--- config.mk ---
export PLATFORM = asap7
export DESIGN_NAME = random_modulo_ctrl
export DESIGN_NICKNAME = d
export VERILOG_FILES = /design/src/rtl/random_modulo_ctrl_pkg.sv /design/src/rtl/random_modulo_ctrl_lfsr.sv /design/src/rtl/random_modulo_ctrl.sv
export SDC_FILE = /design/constraint.sdc
export NUM_CORES = 1
export LEC_CHECK = 0
export ABC_CLOCK_PERIOD_IN_PS = 260
export BUFFER_PORTS_ARGS = -buffer_cell BUFx2_ASAP7_75t_R
export CAP_MARGIN = 20
export CORE_MARGIN = 0.5
export CORE_UTILIZATION = 52
export CORNER = TC
export DETAILED_ROUTE_END_ITERATION = 10
export PLACE_DENSITY = 0.85
export SYNTH_ARGS = -nofsm -noshare
export SYNTH_HDL_FRONTEND = slang
export SYNTH_SLANG_ARGS = --single-unit
--- constraint.sdc ---
# times in ps, capacitances in fF
create_clock -name clk -period 260 [get_ports clk]
set_input_delay 26 -clock clk [delete_from_list [all_inputs] [get_ports clk]]
set_output_delay 26 -clock clk [all_outputs]
set_load 0.5 [all_outputs]
--- src/rtl/random_modulo_ctrl_pkg.sv ---
// Shared definitions for the random-modulo Benes control generator:
// FSM state encoding, Galois LFSR feedback mask and power-on seed.
package random_modulo_ctrl_pkg;

    typedef enum logic [1:0] {
        IDLE  = 2'd0,
        GEN   = 2'd1,
        FLUSH = 2'd2
    } rm_ctrl_state_t;

    localparam logic [15:0] RM_LFSR_MASK = 16'hB400;
    localparam logic [15:0] RM_LFSR_SEED = 16'hACE1;

endpackage

--- src/rtl/random_modulo_ctrl_lfsr.sv ---
// Right-shifting Galois LFSR (module rm_lfsr). Steps only when enabled; an explicit
// load takes priority over stepping and reset returns it to the fixed seed.
module rm_lfsr
    import random_modulo_ctrl_pkg::*;
#(
    parameter int LFSR_W = 16
) (
    input  logic              clk,
    input  logic              reset,
    input  logic              en,
    input  logic              load,
    input  logic [LFSR_W-1:0] load_val,
    output logic [LFSR_W-1:0] state
);

    always_ff @(posedge clk) begin
        if (reset) begin
            state <= LFSR_W'(RM_LFSR_SEED);
        end else if (load) begin
            state <= load_val;
        end else if (en) begin
            state <= state[0] ? ((state >> 1) ^ LFSR_W'(RM_LFSR_MASK)) : (state >> 1);
        end
    end

endmodule

--- src/rtl/random_modulo_ctrl.sv ---
// Generates a fresh Benes permutation word from an LFSR, flushes the L1 cache and
// then commits the word atomically. Optional auto-reseed: RM_CTRL_PERIODIC_RESEED_EN.
module random_modulo_ctrl
    import random_modulo_ctrl_pkg::*;
#(
    parameter int CNT           = 12,
    parameter int LFSR_W        = 16,
    parameter int RESEED_PERIOD = 65536
) (
    input  logic              clk,
    input  logic              reset,
    input  logic              reseed_req,
    output logic              reseed_ack,
    input  logic              seed_load,
    input  logic [LFSR_W-1:0] seed_i,
    output logic              flush_req,
    input  logic              flush_done,
    output logic [CNT-1:0]    control_o,
    output logic              busy
);

    localparam int CNT_W = $clog2(CNT + 1);

    rm_ctrl_state_t    state, next_state;
    logic [LFSR_W-1:0] lfsr_state;
    logic [CNT-1:0]    shadow;
    logic [CNT_W-1:0]  bit_cnt;
    logic              req_any, start, last_bit, commit;
    logic              lfsr_en, lfsr_load;
    logic              ack_d, flush_req_d, busy_d;
    logic              unused_lfsr_hi;

    assign unused_lfsr_hi = ^lfsr_state[LFSR_W-1:1];

`ifdef RM_CTRL_PERIODIC_RESEED_EN
    localparam int PER_W = (RESEED_PERIOD > 2) ? $clog2(RESEED_PERIOD) : 1;
    logic [PER_W-1:0] period_cnt;
    logic             auto_req;

    assign auto_req = (period_cnt == PER_W'(RESEED_PERIOD - 1));
    assign req_any  = reseed_req | auto_req;

    // Saturates at the trigger value so a request blocked by the ack cycle retries.
    always_ff @(posedge clk) begin
        if (reset || start) begin
            period_cnt <= '0;
        end else if (state == IDLE && !auto_req) begin
            period_cnt <= period_cnt + 1'b1;
        end
    end
`else
    logic unused_period;
    assign unused_period = (RESEED_PERIOD == 0);
    assign req_any       = reseed_req;
`endif

    assign start    = (state == IDLE) && req_any && !reseed_ack;
    assign last_bit = (bit_cnt == CNT_W'(CNT - 1));
    assign commit   = (state == FLUSH) && flush_done;

    rm_lfsr #(.LFSR_W(LFSR_W)) u_lfsr (
        .clk      (clk),
        .reset    (reset),
        .en       (lfsr_en),
        .load     (lfsr_load),
        .load_val (seed_i),
        .state    (lfsr_state)
    );

    always_ff @(posedge clk) begin
        if (reset) state <= IDLE;
        else       state <= next_state;
    end

    always_comb begin
        next_state = state;
        case (state)
            IDLE:    if (start)      next_state = GEN;
            GEN:     if (last_bit)   next_state = FLUSH;
            FLUSH:   if (flush_done) next_state = IDLE;
            default:                 next_state = IDLE;
        endcase
    end

    // A zero seed would lock the LFSR, so it is dropped along with non-IDLE loads.
    always_comb begin
        lfsr_en     = (state == GEN);
        lfsr_load   = (state == IDLE) && seed_load && (seed_i != '0);
        ack_d       = commit;
        flush_req_d = (next_state == FLUSH);
        busy_d      = (next_state != IDLE);
    end

    always_ff @(posedge clk) begin
        if (reset) begin
            shadow     <= '0;
            control_o  <= '0;
            bit_cnt    <= '0;
            reseed_ack <= 1'b0;
            flush_req  <= 1'b0;
            busy       <= 1'b0;
        end else begin
            reseed_ack <= ack_d;
            flush_req  <= flush_req_d;
            busy       <= busy_d;
            if (start) begin
                bit_cnt <= '0;
            end else if (state == GEN) begin
                bit_cnt <= bit_cnt + 1'b1;
            end
            if (state == GEN) begin
                shadow <= (shadow << 1) | CNT'(lfsr_state[0]);
            end
            // control_o only moves here, after the cache has been flushed.
            if (commit) begin
                control_o <= shadow;
            end
        end
    end

endmodule

Yosys cells after proc, flatten, opt, wreduce, memory -nomap -nowiden. Cells that the tools add are included.

Bitwise gates (word level): 2. Add/subtract/negate cells: 1. Mux-type cells: 7. Eq/ne operators: 4. Reduce and logical (&&, ||, !) cells: 11.

Operators by type and width (count): 2-to-1 mux 16 bit (3); nonzero test 16 bit (1); bitwise OR 12 x 1 -> 12 bit (1); 2-to-1 mux 2 bit (3); one-hot mux 2 bit (3 select lines) (1); logical AND 1 bit (5); adder 4 x 1 -> 4 bit, second input constant (1); equality test 2 bit, second input constant (2); equality test 4 bit, second input constant (1); NOT 3 -> 4 bit (1); nonzero test 2 bit (2); equality test 2 x 1 -> 1 bit, second input constant (1); logical NOT 2 bit (1); OR reduction 2 bit (1); logical NOT 1 bit (1).

Output and inout bits: 15. Bits in registers: 49. Word-level logic and storage cells: 33. Bits of input ports: 21.

Longest topological paths before layout. Gate-level depths: netlist (run 1).

Word-level depth: 6. Gate-level depth with buffers: 6. Gate-level depth less buffers: 4.

Hierarchy. From an unflattened synthesis (run 1), not the netlist that was laid out.

Cells, all modules: 252. Area total of the unflattened synthesis: 33.447 um^2.

Modules (own cells, without submodules): random_modulo_ctrl (cells an instance 142, area each 19.596 um^2, seq. area each 9.331 um^2, instances 1); rm_lfsr (cells an instance 110, area each 13.851 um^2, seq. area each 4.666 um^2, instances 1).

Worst setup path before layout (run 1). Ideal clock, no wire load.

Kind: register -> register. From: register state[0]. To: register u_lfsr.state[0]. Path buffers: 1. Path slack: 0.9 ps. Period minus slack after synthesis: 259.1 ps. Stages on the path, launching flop included: 6. Required time: 239.9 ps. Arrival time: 239.0 ps. Library setup time: 20.1 ps. Cell sequence: DFFHQNx1 INVx1 NAND2x1 BUFx2 AOI21x1 AO211x2.

Longest elaborated chain between the ends: 4. Elaborated cells between the ends (all ways): 6. Classes of those cells: eq/ne (1); mux (1); reduce/logical (4).

Ends and longest elaborated chain: from (decl) (line random_modulo_ctrl.sv:24) `rm_ctrl_state_t state, next_state;`; from (signal assigned) (line random_modulo_ctrl.sv:72) `else state <= next_state;`; logical NOT 2 bit (line random_modulo_ctrl.sv:88) `lfsr_load = (state == IDLE) && seed_load && (seed_i != '0);`; logical AND 1 bit (2 in series) (line random_modulo_ctrl.sv:88); 2-to-1 mux 16 bit or nonzero test 2 bit (tied branches); to (signal assigned) (line random_modulo_ctrl_lfsr.sv:18) `state <= LFSR_W'(RM_LFSR_SEED);`; to (signal assigned) (line random_modulo_ctrl_lfsr.sv:20) `state <= load_val;`; to (signal assigned) (line random_modulo_ctrl_lfsr.sv:22) `state <= state[0] ? ((state >> 1) ^ LFSR_W'(RM_LFSR_MASK)) : (state >> 1);`; to (decl) (line random_modulo_ctrl_lfsr.sv:13) `output logic [LFSR_W-1:0] state`.

Parallel ways exist; a longest one is shown, timed or not. A chain may end at the register's enable or synchronous reset.

Worst setup path in the final report (run 1).
From: register state[0]. To: register u_lfsr.state[12].

Same word-level chain as after synthesis.

==> metrics.md, run 1 <==
| Metric | Value |
|---|---|
| Status | completed |
| Core Rows | 29 |
| Startpoint Class | register |
| Hold crit path type | input port to register |
| XOR/XNOR Fraction of Synth Area | 2.375% |
| Die Wd | 9.058 µm |
| Layout net count | 298 |
| Critical setup path kind | register to register |
| Cell count after placement | 327 |
| Clock root cell | BUFx2 |
| ANT cells | 0 |
| M4 routed WL | 35 µm |
| Switching Power | 115.1 µW |
| P per Cell Area | 11,080 nW/µm² |
| Synth Flop Type | DFFHQNx1 |
| Total Routed Length | 501 µm |
| Compound-cell area share of the yosys netlist | 30.31% |
| H-tree depth | 2 |
| First-pass GRT wire length | 861 µm |
| Synth warnings | 1 |
| Crit share post-route | 89.32% |
| DRT M2 WL | 205 µm |
| Via count | 2,233 |
| Combinational family with the most area after synthesis | compound AO/OA/AOI/OAI gates |
| Clk sinks | 48 |
| Synth top area share | 41.45% |
| Gate Count Post-Synth | 242 |
| Arrival time at the worst endpoint | 274 ps |
| Remaining DRCs | 0 |
| Area growth from synthesis to layout | 13.43% |
| Largest net degree at the start of global routing | 26 |
| Commonest cells in the netlist | DFFHQNx1 (48), OA211x2 (39), INVx1 (25), NAND2x1 (25), AND3x1 (20) |
| Maxcap violations | 0 |
| Worst slew margin | 72.43% |
| Clock transition at path regs | 43 ps |
| Synth Cell Area | 33.77 µm² |
| M3 routed WL | 249 µm |
| Clock buffer depth | 2 |
| P_leak | 32.98 nW |
| Adder-Cell Fraction of Synth Area | 0% |
| Max incr delay on CP | 62 ps |
| FF+latch count, synth | 48 |
| Worst vdd ir | 2.954 mV |
| Final setup violation count | 0 |
| Clock power share | 24.5% |
| Sw Ratio | 27.14% |
| Crit. End Element | register |
| Worst-skew pair later-pin latency | 57 ps |
| Vias in the first global route | 2,087 |
| Top delay family on crit path | flip-flops |
| Post-synth ARST share | 0% |
| Die height | 9.058 µm |
| Seq/Total Area, Yosys | 41.45% |
| Die area | 82.05 µm² |
| Largest fanout on the critical path | 17 |
| Slew Limit Fails | 0 |
| Crit path time final | 232.2 ps |
| DRT Pass-1 Iters | 4 |
| Crit-path slowest cell | DFFHQNx1 |
| CP Buf/Inv Count | 2 |
| Int Pwr | 309.1 µW |
| Core Region | 62.58 µm² |
| Synth area leaders | DFFHQNx1 (41%), OA211x2 (13%), NAND2x1 (6.5%) |
| Avg Inst Size Synth | 0.1395 µm² |
| Vias per cell | 6.646 |
| Hold Vio Cnt, Final | 0 |
| Final Wtd Congestion | 0.5142 |
| Setup Total Neg Slack | 0 ps |
| TritonCTS Buffers | 5 |
| Combinational share of power | 17.4% |
| Routed Antenna Nets | 0 |
| Port buffer count | 35 |
| CTS resizes | 0 |
| Crit-path cells | BUFx3 -> AND3x1 -> OAI21x1 -> BUFx6f -> AOI211x1 |
| GR Overflow Total | 0 |
| RSZ-0062 raised after global routing | no |
| Ports | 36 |
| Final core occ | 61.21% |
| Wire per inst | 1.491 µm |
| Total Routing Usage GR | 8.294% |
| Measured slew at the worst slew-check pin | 88.22 ps |
| Post-place setup slack | 24.03 ps |
| Top achievable clock speed | 4.306 GHz |
| Dominant cell type by area after synthesis | DFFHQNx1 |
| DP Wirelength | 375.4 µm |
| Syn Nets | 263 |
| First DRT Iteration DRCs | 46 |
| Count leader, synth | DFFHQNx1 |
| PnR worst setup slack | 27.76 ps |
| Simple-Gate Fraction of Synth Area | 17.83% |
| Final non-filler cell total | 336 |
| Required time of the critical path | 302 ps |
| Clock Skews | 5.210 ps |
| Initial Utilization | 53.96% |
| CTS tree | built |
| Seq pwr share | 58.1% |
| Proportion of layout cells with a drive suffix above 1 | 43.17% |
| Unique masters post-synth | 21 |
[worst register-to-register path: stages, from the launching register on]
cell and delay, ps:
DFFHQNx1 62, BUFx3 24, AND3x1 59, OAI21x1 27, BUFx6f 29, AOI211x1 18
[cell usage in the layout (no fill, tap or decap), types with 9 or more instances in the layout]
cell,instances
AND2x2,11
DFFHQNx1,48
OA211x2,39
AOI21x1,10
INVx1,25
BUFx3,10
AND3x1,20
AOI211x1,9
NAND2x1,25
BUFx2,41
[final cells by class]
type / instances / area, µm²
fill: 312 / 24.28
clock inverter: 1 / 0.07290
timing repair buffer: 48 / 3.791
multi-input combinational: 149 / 17.06
inverter: 25 / 1.094
clock buffer: 7 / 0.5978
sequential: 48 / 14.00
tap: 58 / 1.691
[metal layers]
| metal | vias up | part of all wire [%] | track usage, % |
|---|---|---|---|
| M5 | 0 | 2.0 | 2.377 |
| M6 | 0 | 0 | 0 |
| M4 | 16 | 7.0 | 2.334 |
| M7 | - | 0 | 0 |
| M1 | 925 | - | - |
| M2 | 1185 | 41 | 18.81 |
| M3 | 107 | 50 | 16.70 |
[timing repair]
action	in CTS	in global routing
hold buffers	1	0
setup buffers	0	0
hold endpoints to repair	2	0
[path summary, 6_finish.rpt]
kind	slack, ps	end	cells after the start	from
worst max-delay path	28	u_lfsr.state[12]	5	state[0]
worst min-delay path	4	u_lfsr.state[12]	4	seed_i[12]
worst max register to register	28	u_lfsr.state[12]	5	state[0]
worst min register to register	66	shadow[0]	1	shadow[0]
[logic make-up (layout without fill, tap and decap cells)]
kind of cell	Yosys count	in the layout
AOI/OAI and AO/OA	77	77
and+or+nand+nor	67	67
DFF	48	48
buffers and inverters	45	81
xor gates and xnor gates	5	5
[flip-flops by register name (all words and copies together), names as in the netlist]
signal	count
control_o	12
busy	1
shadow	12
state	2
reseed_ack	1
u_lfsr.state	16
bit_cnt	4
[power groups by stage]
stage | Combinational (mW) | Sequential, mW | Clock [mW]
global placement | 0.0726 | 0.256 | 0
floorplan | 0.0614 | 0.255 | 0
finish | 0.0739 | 0.246 | 0.104
detailed placement | 0.0735 | 0.256 | 0
CTS | 0.0741 | 0.246 | 0.104
global route | 0.0777 | 0.247 | 0.111
[per-stage QoR]
step	area (µm²)	power (mW)	hold WS (ps)
2_1_floorplan	33.77	0.3167	42.62
3_3_place_gp	37.56	0.3285	61.68
3_5_place_dp	37.56	0.3298	61.84
4_1_cts	38.30	0.4248	2.805
5_1_grt	38.30	0.4354	1.432
6_report	38.30	0.4243	3.941
Power figures use the tool's default switching activity.
==> run 2, diff against run 1 <==
--- a/config.mk
+++ b/config.mk
@@ -5,6 +5,7 @@
 export SDC_FILE = /design/constraint.sdc
 export NUM_CORES = 1
 export LEC_CHECK = 0
+export ABC_AREA = 1
 export ABC_CLOCK_PERIOD_IN_PS = 260
 export BUFFER_PORTS_ARGS = -buffer_cell BUFx2_ASAP7_75t_R
 export CAP_MARGIN = 20
@@ -12,7 +13,7 @@
 export CORE_UTILIZATION = 52
 export CORNER = TC
 export DETAILED_ROUTE_END_ITERATION = 10
-export PLACE_DENSITY = 0.85
+export PLACE_DENSITY = 0.84
 export SYNTH_ARGS = -nofsm -noshare
 export SYNTH_HDL_FRONTEND = slang
 export SYNTH_SLANG_ARGS = --single-unit
==> metrics.md, run 2 <==
| Metric | Value |
|---|---|
| Seq/Total Area, Yosys | 39.10% (was 41.45%) |
| Crit. End Element | register (unchanged) |
| Unique masters post-synth | 20 (was 21) |
| P_leak | 33.79 nW (was 32.98 nW) |
| CP Capture Point | u_lfsr.state[4] (was u_lfsr.state[12]) |
| Critical setup path kind | register to register (unchanged) |
| Slew Limit Fails | 0 (unchanged) |
| M3 routed WL | 243 µm (was 249 µm) |
| Largest net degree at the start of global routing | 32 (was 26) |
| Hold crit path type | input port to register (unchanged) |
| R2r worst-path depth | 6 (was 5) |
| Largest Register | u_lfsr.state (unchanged) |
| Wire per inst | 1.241 µm (was 1.491 µm) |
| Clock Skews | 5.680 ps (was 5.210 ps) |
| Max FFs per register | 16 (unchanged) |
| Area growth from synthesis to layout | 14.13% (was 13.43%) |
| Status | completed (unchanged) |
| Post-synth ARST share | 0% (unchanged) |
| Clock buffer depth | 2 (unchanged) |
| FF+latch count, synth | 48 (unchanged) |
| Biggest regs | u_lfsr.state (16), control_o (12), shadow (12) (unchanged) |
| Initial Utilization | 53.84% (was 53.96%) |
| Dominant cell type by area after synthesis | DFFHQNx1 (unchanged) |
| Final Wtd Congestion | 0.5435 (was 0.5142) |
| Clock transition at path regs | 45 ps (was 43 ps) |
| Crit share post-route | 93.84% (was 89.32%) |
| Worst slew margin | 63.69% (was 72.43%) |
| Commonest non-fill, non-tap cells in the layout | NAND2x1 (65), INVx1 (54), DFFHQNx1 (48) (was DFFHQNx1 (48), BUFx2 (41), OA211x2 (39)) |
| Synth area leaders | DFFHQNx1 (39%), NAND2x1 (16%), AOI21x1 (10%) (was DFFHQNx1 (41%), OA211x2 (13%), NAND2x1 (6.5%)) |
| Die Wd | 9.296 µm (was 9.058 µm) |
| Measured slew at the worst slew-check pin | 116.2 ps (was 88.22 ps) |
| Layout net count | 366 (was 298) |
| Die area | 86.42 µm² (was 82.05 µm²) |
| TritonCTS Buffers | 5 (unchanged) |
| H-tree depth | 2 (unchanged) |
| Count leader, synth | NAND2x1 (was DFFHQNx1) |
| Worst reg2reg setup slack | 16 ps (was 28 ps) |
| Port buffer count | 35 (unchanged) |
| Core Rows | 30 (was 29) |
| Total Routing Usage GR | 7.804% (was 8.294%) |
| RSZ-0062 raised after global routing | no (unchanged) |
| Synth warnings | 1 (unchanged) |
| Commonest non-fill, non-tap cell in the layout | NAND2x1 (was DFFHQNx1) |
| Ports | 36 (unchanged) |
| Routed Antenna Nets | 0 (unchanged) |
| Vias per cell | 5.653 (was 6.646) |
| Synth Cell Area | 35.79 µm² (was 33.77 µm²) |
| Required time of the critical path | 315 ps (was 302 ps) |
| First-pass GRT wire length | 902 µm (was 861 µm) |
| DRT M2 WL | 209 µm (was 205 µm) |
| RR Endpoint | u_lfsr.state[4] (was u_lfsr.state[12]) |
| ANT cells | 0 (unchanged) |
| Synth Flop Type | DFFHQNx1 (unchanged) |
| Clk sinks | 48 (unchanged) |
| R2r startpoint | state[0] (unchanged) |
| Arrival time at the worst endpoint | 299 ps (was 274 ps) |
| Startpoint Class | register (unchanged) |
| Crit path time final | 244.0 ps (was 232.2 ps) |
| Hold Vio Cnt, Final | 0 (unchanged) |
| Post-route cell area | 40.85 µm² (was 38.30 µm²) |
| DP Wirelength | 388.9 µm (was 375.4 µm) |
| Critical path origin | state[0] (unchanged) |
| Core Region | 66.48 µm² (was 62.58 µm²) |
| Proportion of layout cells with a drive suffix above 1 | 25.43% (was 43.17%) |
| P per Cell Area | 10,510 nW/µm² (was 11,080 nW/µm²) |
| Remaining DRCs | 0 (unchanged) |
| Avg Inst Size Synth | 0.1185 µm² (was 0.1395 µm²) |
| M4 routed WL | 44 µm (was 35 µm) |
| Worst-skew pair later-pin latency | 56 ps (was 57 ps) |
| Maxcap violations | 0 (unchanged) |
| Placed inst area | 39.76 µm² (was 37.56 µm²) |
| Worst vdd ir | 3.171 mV (was 2.954 mV) |
| Vias in the first global route | 2,246 (was 2,087) |
| Die height | 9.296 µm (was 9.058 µm) |
| Syn Nets | 323 (was 263) |
| Commonest cells in the netlist | NAND2x1 (67), INVx1 (55), DFFHQNx1 (48) (was DFFHQNx1 (48), OA211x2 (39), INVx1 (25), NAND2x1 (25), AND3x1 (20)) |
| Post-place setup slack | 17.37 ps (was 24.03 ps) |
| Crit-path cells | INVx2 -> OR3x1 -> AOI21x1 -> NOR2x2 -> NAND2x1 -> AOI21x1 (was BUFx3 -> AND3x1 -> OAI21x1 -> BUFx6f -> AOI211x1) |
| Hold Slack | 3.481 ps (was 3.941 ps) |
| Crit-path slowest cell | DFFHQNx1 (unchanged) |
| CP most frequent cell | AOI21x1 |
| Final setup violation count | 0 (unchanged) |
| First DRT Iteration DRCs | 24 (was 46) |
| DRT Pass-1 Iters | 4 (unchanged) |
| Synth top area share | 39.10% (was 41.45%) |
| Via count | 2,295 (was 2,233) |
| Max incr delay on CP | 74 ps (was 62 ps) |
| Clock root cell | BUFx2 (unchanged) |
| Total Routed Length | 504 µm (was 501 µm) |
| GR Overflow Total | 0 (unchanged) |
| Largest fanout on the critical path | 16 (was 17) |
| CTS tree | built (unchanged) |
| Gate Count Post-Synth | 302 (was 242) |
| Top achievable clock speed | 4.099 GHz (was 4.306 GHz) |
| PnR worst setup slack | 16.02 ps (was 27.76 ps) |
run 2: cell count changes in the layout (fill, tap and decap cells not counted), sizes merged, moves of 10 or more:
| cell | delta |
|---|---|
| AND3 | -10 |
| INV | +33 |
| NOR2 | +15 |
| NAND2 | +42 |
| OA211 | -27 |
| AOI21 | +21 |
| OAI21 | +14 |
run 2: worst min-delay path by stage:
stage	start	to	slack [ps]	depth (start not counted)
floorplan	seed_i[0]	u_lfsr.state[0]	44	4
global placement	shadow[11]	shadow[11]	55	1
detailed placement	shadow[11]	shadow[11]	56	1
CTS	seed_i[8]	u_lfsr.state[8]	3	5
global route	seed_i[8]	u_lfsr.state[8]	1	5
finish	seed_i[8]	u_lfsr.state[8]	3	5
run 2: layout make-up:
type,instances,area (µm²)
timing repair buffer,52,4.053
clock buffer,5,0.3645
multi-input combinational,182,17.98
clock inverter,3,0.2187
sequential,48,14.00
fill,336,25.63
inverter,56,2.493
tap,60,1.750
run 2: worst max-delay path, delay by kind of cell (launching register included):
family / cells / cell delay, ps
flops: 1 / 74
compound gates: 2 / 40
buf+inv: 1 / 13
simple gates: 3 / 114
run 2: metrics by stage:
step | util [%] | instances | TNS (ps) | total power, mW
after floorplan | - | 302 | -183.1 | 0.3283
after global placement | 59.80 | 391 | 0 | 0.3411
after detailed placement | 59.80 | 391 | 0 | 0.3423
after CTS | 61.45 | 406 | 0 | 0.4315
after global routing | 61.45 | 406 | 0 | 0.4425
final | 61.45 | 406 | 0 | 0.4293
run 2: kinds of logic after synthesis:
family                    count (synthesis)  share of synthesized area (%)
and+or+nand+nor                         102                          25.13
AOI/OAI and AO/OA                        79                          24.32
DFF                                      48                          39.10
buffers and inverters                    72                          11.00
xor gates and xnor gates                  1                         0.4481
run 2: where the power goes:
group	internal [mW]	switching (mW)	total (mW)
combinational	0.0361	0.0547	0.0908
sequential	0.234	0.00897	0.243
clock	0.0247	0.0707	0.0955
total	0.295	0.134	0.429
run 2: repair_timing:
item / in CTS / in global routing
setup buffers: 0 / 0
resized for setup: 0 / 0
hold buffers: 7 / 0
hold endpoints to repair: 7 / 0
run 2: metal layers:
metal	share of wire, %	track usage [%]	vias up
M7	0	0	-
M6	0	0	0
M5	1.4	1.419	0
M4	8.7	2.445	11
M3	48	15.78	116
M2	41	18.21	1145
M1	-	-	1023
==> run 3, diff against run 2 <==
--- a/config.mk
+++ b/config.mk
@@ -14,6 +14,7 @@
 export CORNER = TC
 export DETAILED_ROUTE_END_ITERATION = 10
 export PLACE_DENSITY = 0.84
+export REMOVE_ABC_BUFFERS = 1
 export SYNTH_ARGS = -nofsm -noshare
 export SYNTH_HDL_FRONTEND = slang
 export SYNTH_SLANG_ARGS = --single-unit
==> metrics.md, run 3 (synthesized netlist as in run 2, its figures left out) <==
| Metric | Value |
|---|---|
| Seq pwr share | 55.6% (was 56.6%) |
| Crit-path slowest cell | DFFHQNx1 (unchanged) |
| Biggest regs | u_lfsr.state (16), control_o (12), shadow (12) (unchanged) |
| Vias in the first global route | 2,278 (was 2,246) |
| CTS tree | built (unchanged) |
| M4 Resource Use GR | 2.445% (unchanged) |
| Worst-skew pair later-pin latency | 59 ps (was 56 ps) |
| Initial Utilization | 53.84% (unchanged) |
| P_leak | 33.94 nW (was 33.79 nW) |
| R2r startpoint | state[0] (unchanged) |
| Top achievable clock speed | 4.058 GHz (was 4.099 GHz) |
| Post-place setup slack | 17.30 ps (was 17.37 ps) |
| CP most frequent cell | NAND2x1 (was AOI21x1) |
| Switching Power | 140.3 µW (was 134.4 µW) |
| DRT Pass-1 Iters | 2 (was 4) |
| Die area | 86.42 µm² (unchanged) |
| Wire per inst | 1.289 µm (was 1.241 µm) |
| Core Rows | 30 (unchanged) |
| Clock power share | 23.8% (was 22.2%) |
| Crit. End Element | register (unchanged) |
| Worst slew margin | 65.15% (was 63.69%) |
| Layout net count | 369 (was 366) |
| Combinational share of power | 20.6% (was 21.1%) |
| Sw Ratio | 32.11% (was 31.31%) |
| PnR worst setup slack | 13.56 ps (was 16.02 ps) |
| H-tree depth | 2 (unchanged) |
| Crit share post-route | 94.79% (was 93.84%) |
| Layer with the highest usage | M2 (unchanged) |
| Die height | 9.296 µm (unchanged) |
| Clk sinks | 48 (unchanged) |
| Measured slew at the worst slew-check pin | 111.5 ps (was 116.2 ps) |
| Hold crit path type | input port to register (unchanged) |
| Crit-path cells | INVx1 -> OR3x1 -> AOI21x1 -> BUFx3 -> NAND2x1 -> AND2x2 -> NAND2x1 (was INVx2 -> OR3x1 -> AOI21x1 -> NOR2x2 -> NAND2x1 -> AOI21x1) |
| Max incr delay on CP | 72 ps (was 74 ps) |
| Clock buffer depth | 2 (unchanged) |
| GR Overflow Total | 0 (unchanged) |
| First DRT Iteration DRCs | 30 (was 24) |
| Hold path endpoint | u_lfsr.state[8] (unchanged) |
| R2r worst-path depth | 7 (was 6) |
| CTS resizes | 0 (unchanged) |
| Worst vdd ir | 3.204 mV (was 3.171 mV) |
| Routed Antenna Nets | 0 (unchanged) |
| Total Routed Length | 527 µm (was 504 µm) |
| P per Cell Area | 10,660 nW/µm² (was 10,510 nW/µm²) |
| Required time of the critical path | 306 ps (was 315 ps) |
| Total Routing Usage GR | 8.003% (was 7.804%) |
| Proportion of layout cells with a drive suffix above 1 | 25.21% (was 25.43%) |
| Remaining DRCs | 0 (unchanged) |
| Vias per cell | 5.829 (was 5.653) |
| Commonest non-fill, non-tap cell in the layout | NAND2x1 (unchanged) |
| Crit path time final | 246.4 ps (was 244.0 ps) |
| RR Endpoint | u_lfsr.state[15] (was u_lfsr.state[4]) |
| Largest Register | u_lfsr.state (unchanged) |
| Maxcap violations | 0 (unchanged) |
| Largest net degree at the start of global routing | 32 (unchanged) |
| Worst reg2reg setup slack | 14 ps (was 16 ps) |
| Clock root cell | BUFx2 (unchanged) |
| Ports | 36 (unchanged) |
| Status | completed (unchanged) |
| Largest fanout on the critical path | 9 (was 16) |
| Hold Vio Cnt, Final | 0 (unchanged) |
| M3 Resource Use GR | 16.14% (was 15.78%) |
| Hold Startpoint | seed_i[8] (unchanged) |
| Startpoint Class | register (unchanged) |
| Int Pwr | 296.5 µW (was 294.8 µW) |
| Area growth from synthesis to layout | 14.42% (was 14.13%) |
| Clock transition at path regs | 49 ps (was 45 ps) |
| Arrival time at the worst endpoint | 292 ps (was 299 ps) |
| Port buffer count | 35 (unchanged) |
| Critical path origin | state[0] (unchanged) |
| RSZ-0062 raised after global routing | no (unchanged) |
| M2 GRT Util | 18.66% (was 18.21%) |
| Core Region | 66.48 µm² (unchanged) |
| Critical setup path kind | register to register (unchanged) |
| DP Wirelength | 400.3 µm (was 388.9 µm) |
| TritonCTS Buffers | 5 (unchanged) |
| Hold Slack | 1.362 ps (was 3.481 ps) |
| Commonest non-fill, non-tap cells in the layout | NAND2x1 (67), INVx1 (55), BUFx2 (49) (was NAND2x1 (65), INVx1 (54), DFFHQNx1 (48)) |
| Via count | 2,384 (was 2,295) |
| Slew Limit Fails | 0 (unchanged) |
| Final Wtd Congestion | 0.5298 (was 0.5435) |
| Final setup violation count | 0 (unchanged) |
| Final core occ | 61.60% (was 61.45%) |
| Hold Path Cell Cnt | 5 (unchanged) |
| Clock Skews | 7.291 ps (was 5.680 ps) |
| Die Wd | 9.296 µm (unchanged) |
| ANT cells | 0 (unchanged) |
| Max FFs per register | 16 (unchanged) |
| First-pass GRT wire length | 918 µm (was 902 µm) |
-- run 3: worst max-delay path by stage --
| stage | endpoint | cells after the start | slack [ps] |
|---|---|---|---|
| floorplan | u_lfsr.state[12] | 6 | -164 |
| global placement | u_lfsr.state[15] | 7 | 24 |
| detailed placement | u_lfsr.state[15] | 7 | 17 |
| CTS | u_lfsr.state[15] | 7 | 12 |
| global route | u_lfsr.state[9] | 6 | 2 |
| finish | u_lfsr.state[15] | 7 | 14 |
-- run 3: per-layer routing --
| metal | up-vias | routed length, µm | share of wire (%) |
|---|---|---|---|
| M5 | 0 | 6 | 1.1 |
| M7 | - | 0 | 0 |
| M4 | 9 | 34 | 6.5 |
| M6 | 0 | 0 | 0 |
| M1 | 1029 | - | - |
| M3 | 93 | 254 | 48 |
| M2 | 1253 | 231 | 44 |
-- run 3: through the flow --
step           power (mW)  instances  setup TNS [ps]  area [µm²]
5_1_grt            0.4496        409               0       40.96
6_report           0.4368        409               0       40.96
3_5_place_dp       0.3409        392               0       39.66
2_1_floorplan      0.3199        286           -3515       34.34
4_1_cts            0.4372        407               0       40.81
3_3_place_gp       0.3397        392               0       39.66
-- run 3: timing repair --
item,4_1_cts,5_1_grt
hold endpoints to repair,7,2
setup endpoints to repair,0,0
hold buffers,7,2
setup buffers,0,0
-- run 3: power groups by stage --
stage | clock, mW | combinational, mW | sequential, mW
final | 0.104 | 0.0899 | 0.243
after global routing | 0.111 | 0.0949 | 0.244
after CTS | 0.104 | 0.0897 | 0.243
after detailed placement | 0 | 0.0878 | 0.253
after global placement | 0 | 0.0869 | 0.253
after floorplan | 0 | 0.0679 | 0.252
-- run 3: final cells by class --
class	count	area, µm²
Fill cell	385	25.53
Clock inverter	3	0.2770
Clock buffer	5	0.3645
Multi-Input combinational cell	182	17.86
Sequential cell	48	14.00
Timing Repair Buffer	55	4.228
Tap cell	60	1.750
Inverter	56	2.479
-- run 3: critical path: cells and delay by family, from the launching register on --
| family | cells | cell delay (ps) |
|---|---|---|
| AO/OA/AOI/OAI | 1 | 27 |
| buffers and inverters | 2 | 55 |
| flip-flops | 1 | 72 |
| AND/OR/NAND/NOR | 4 | 81 |
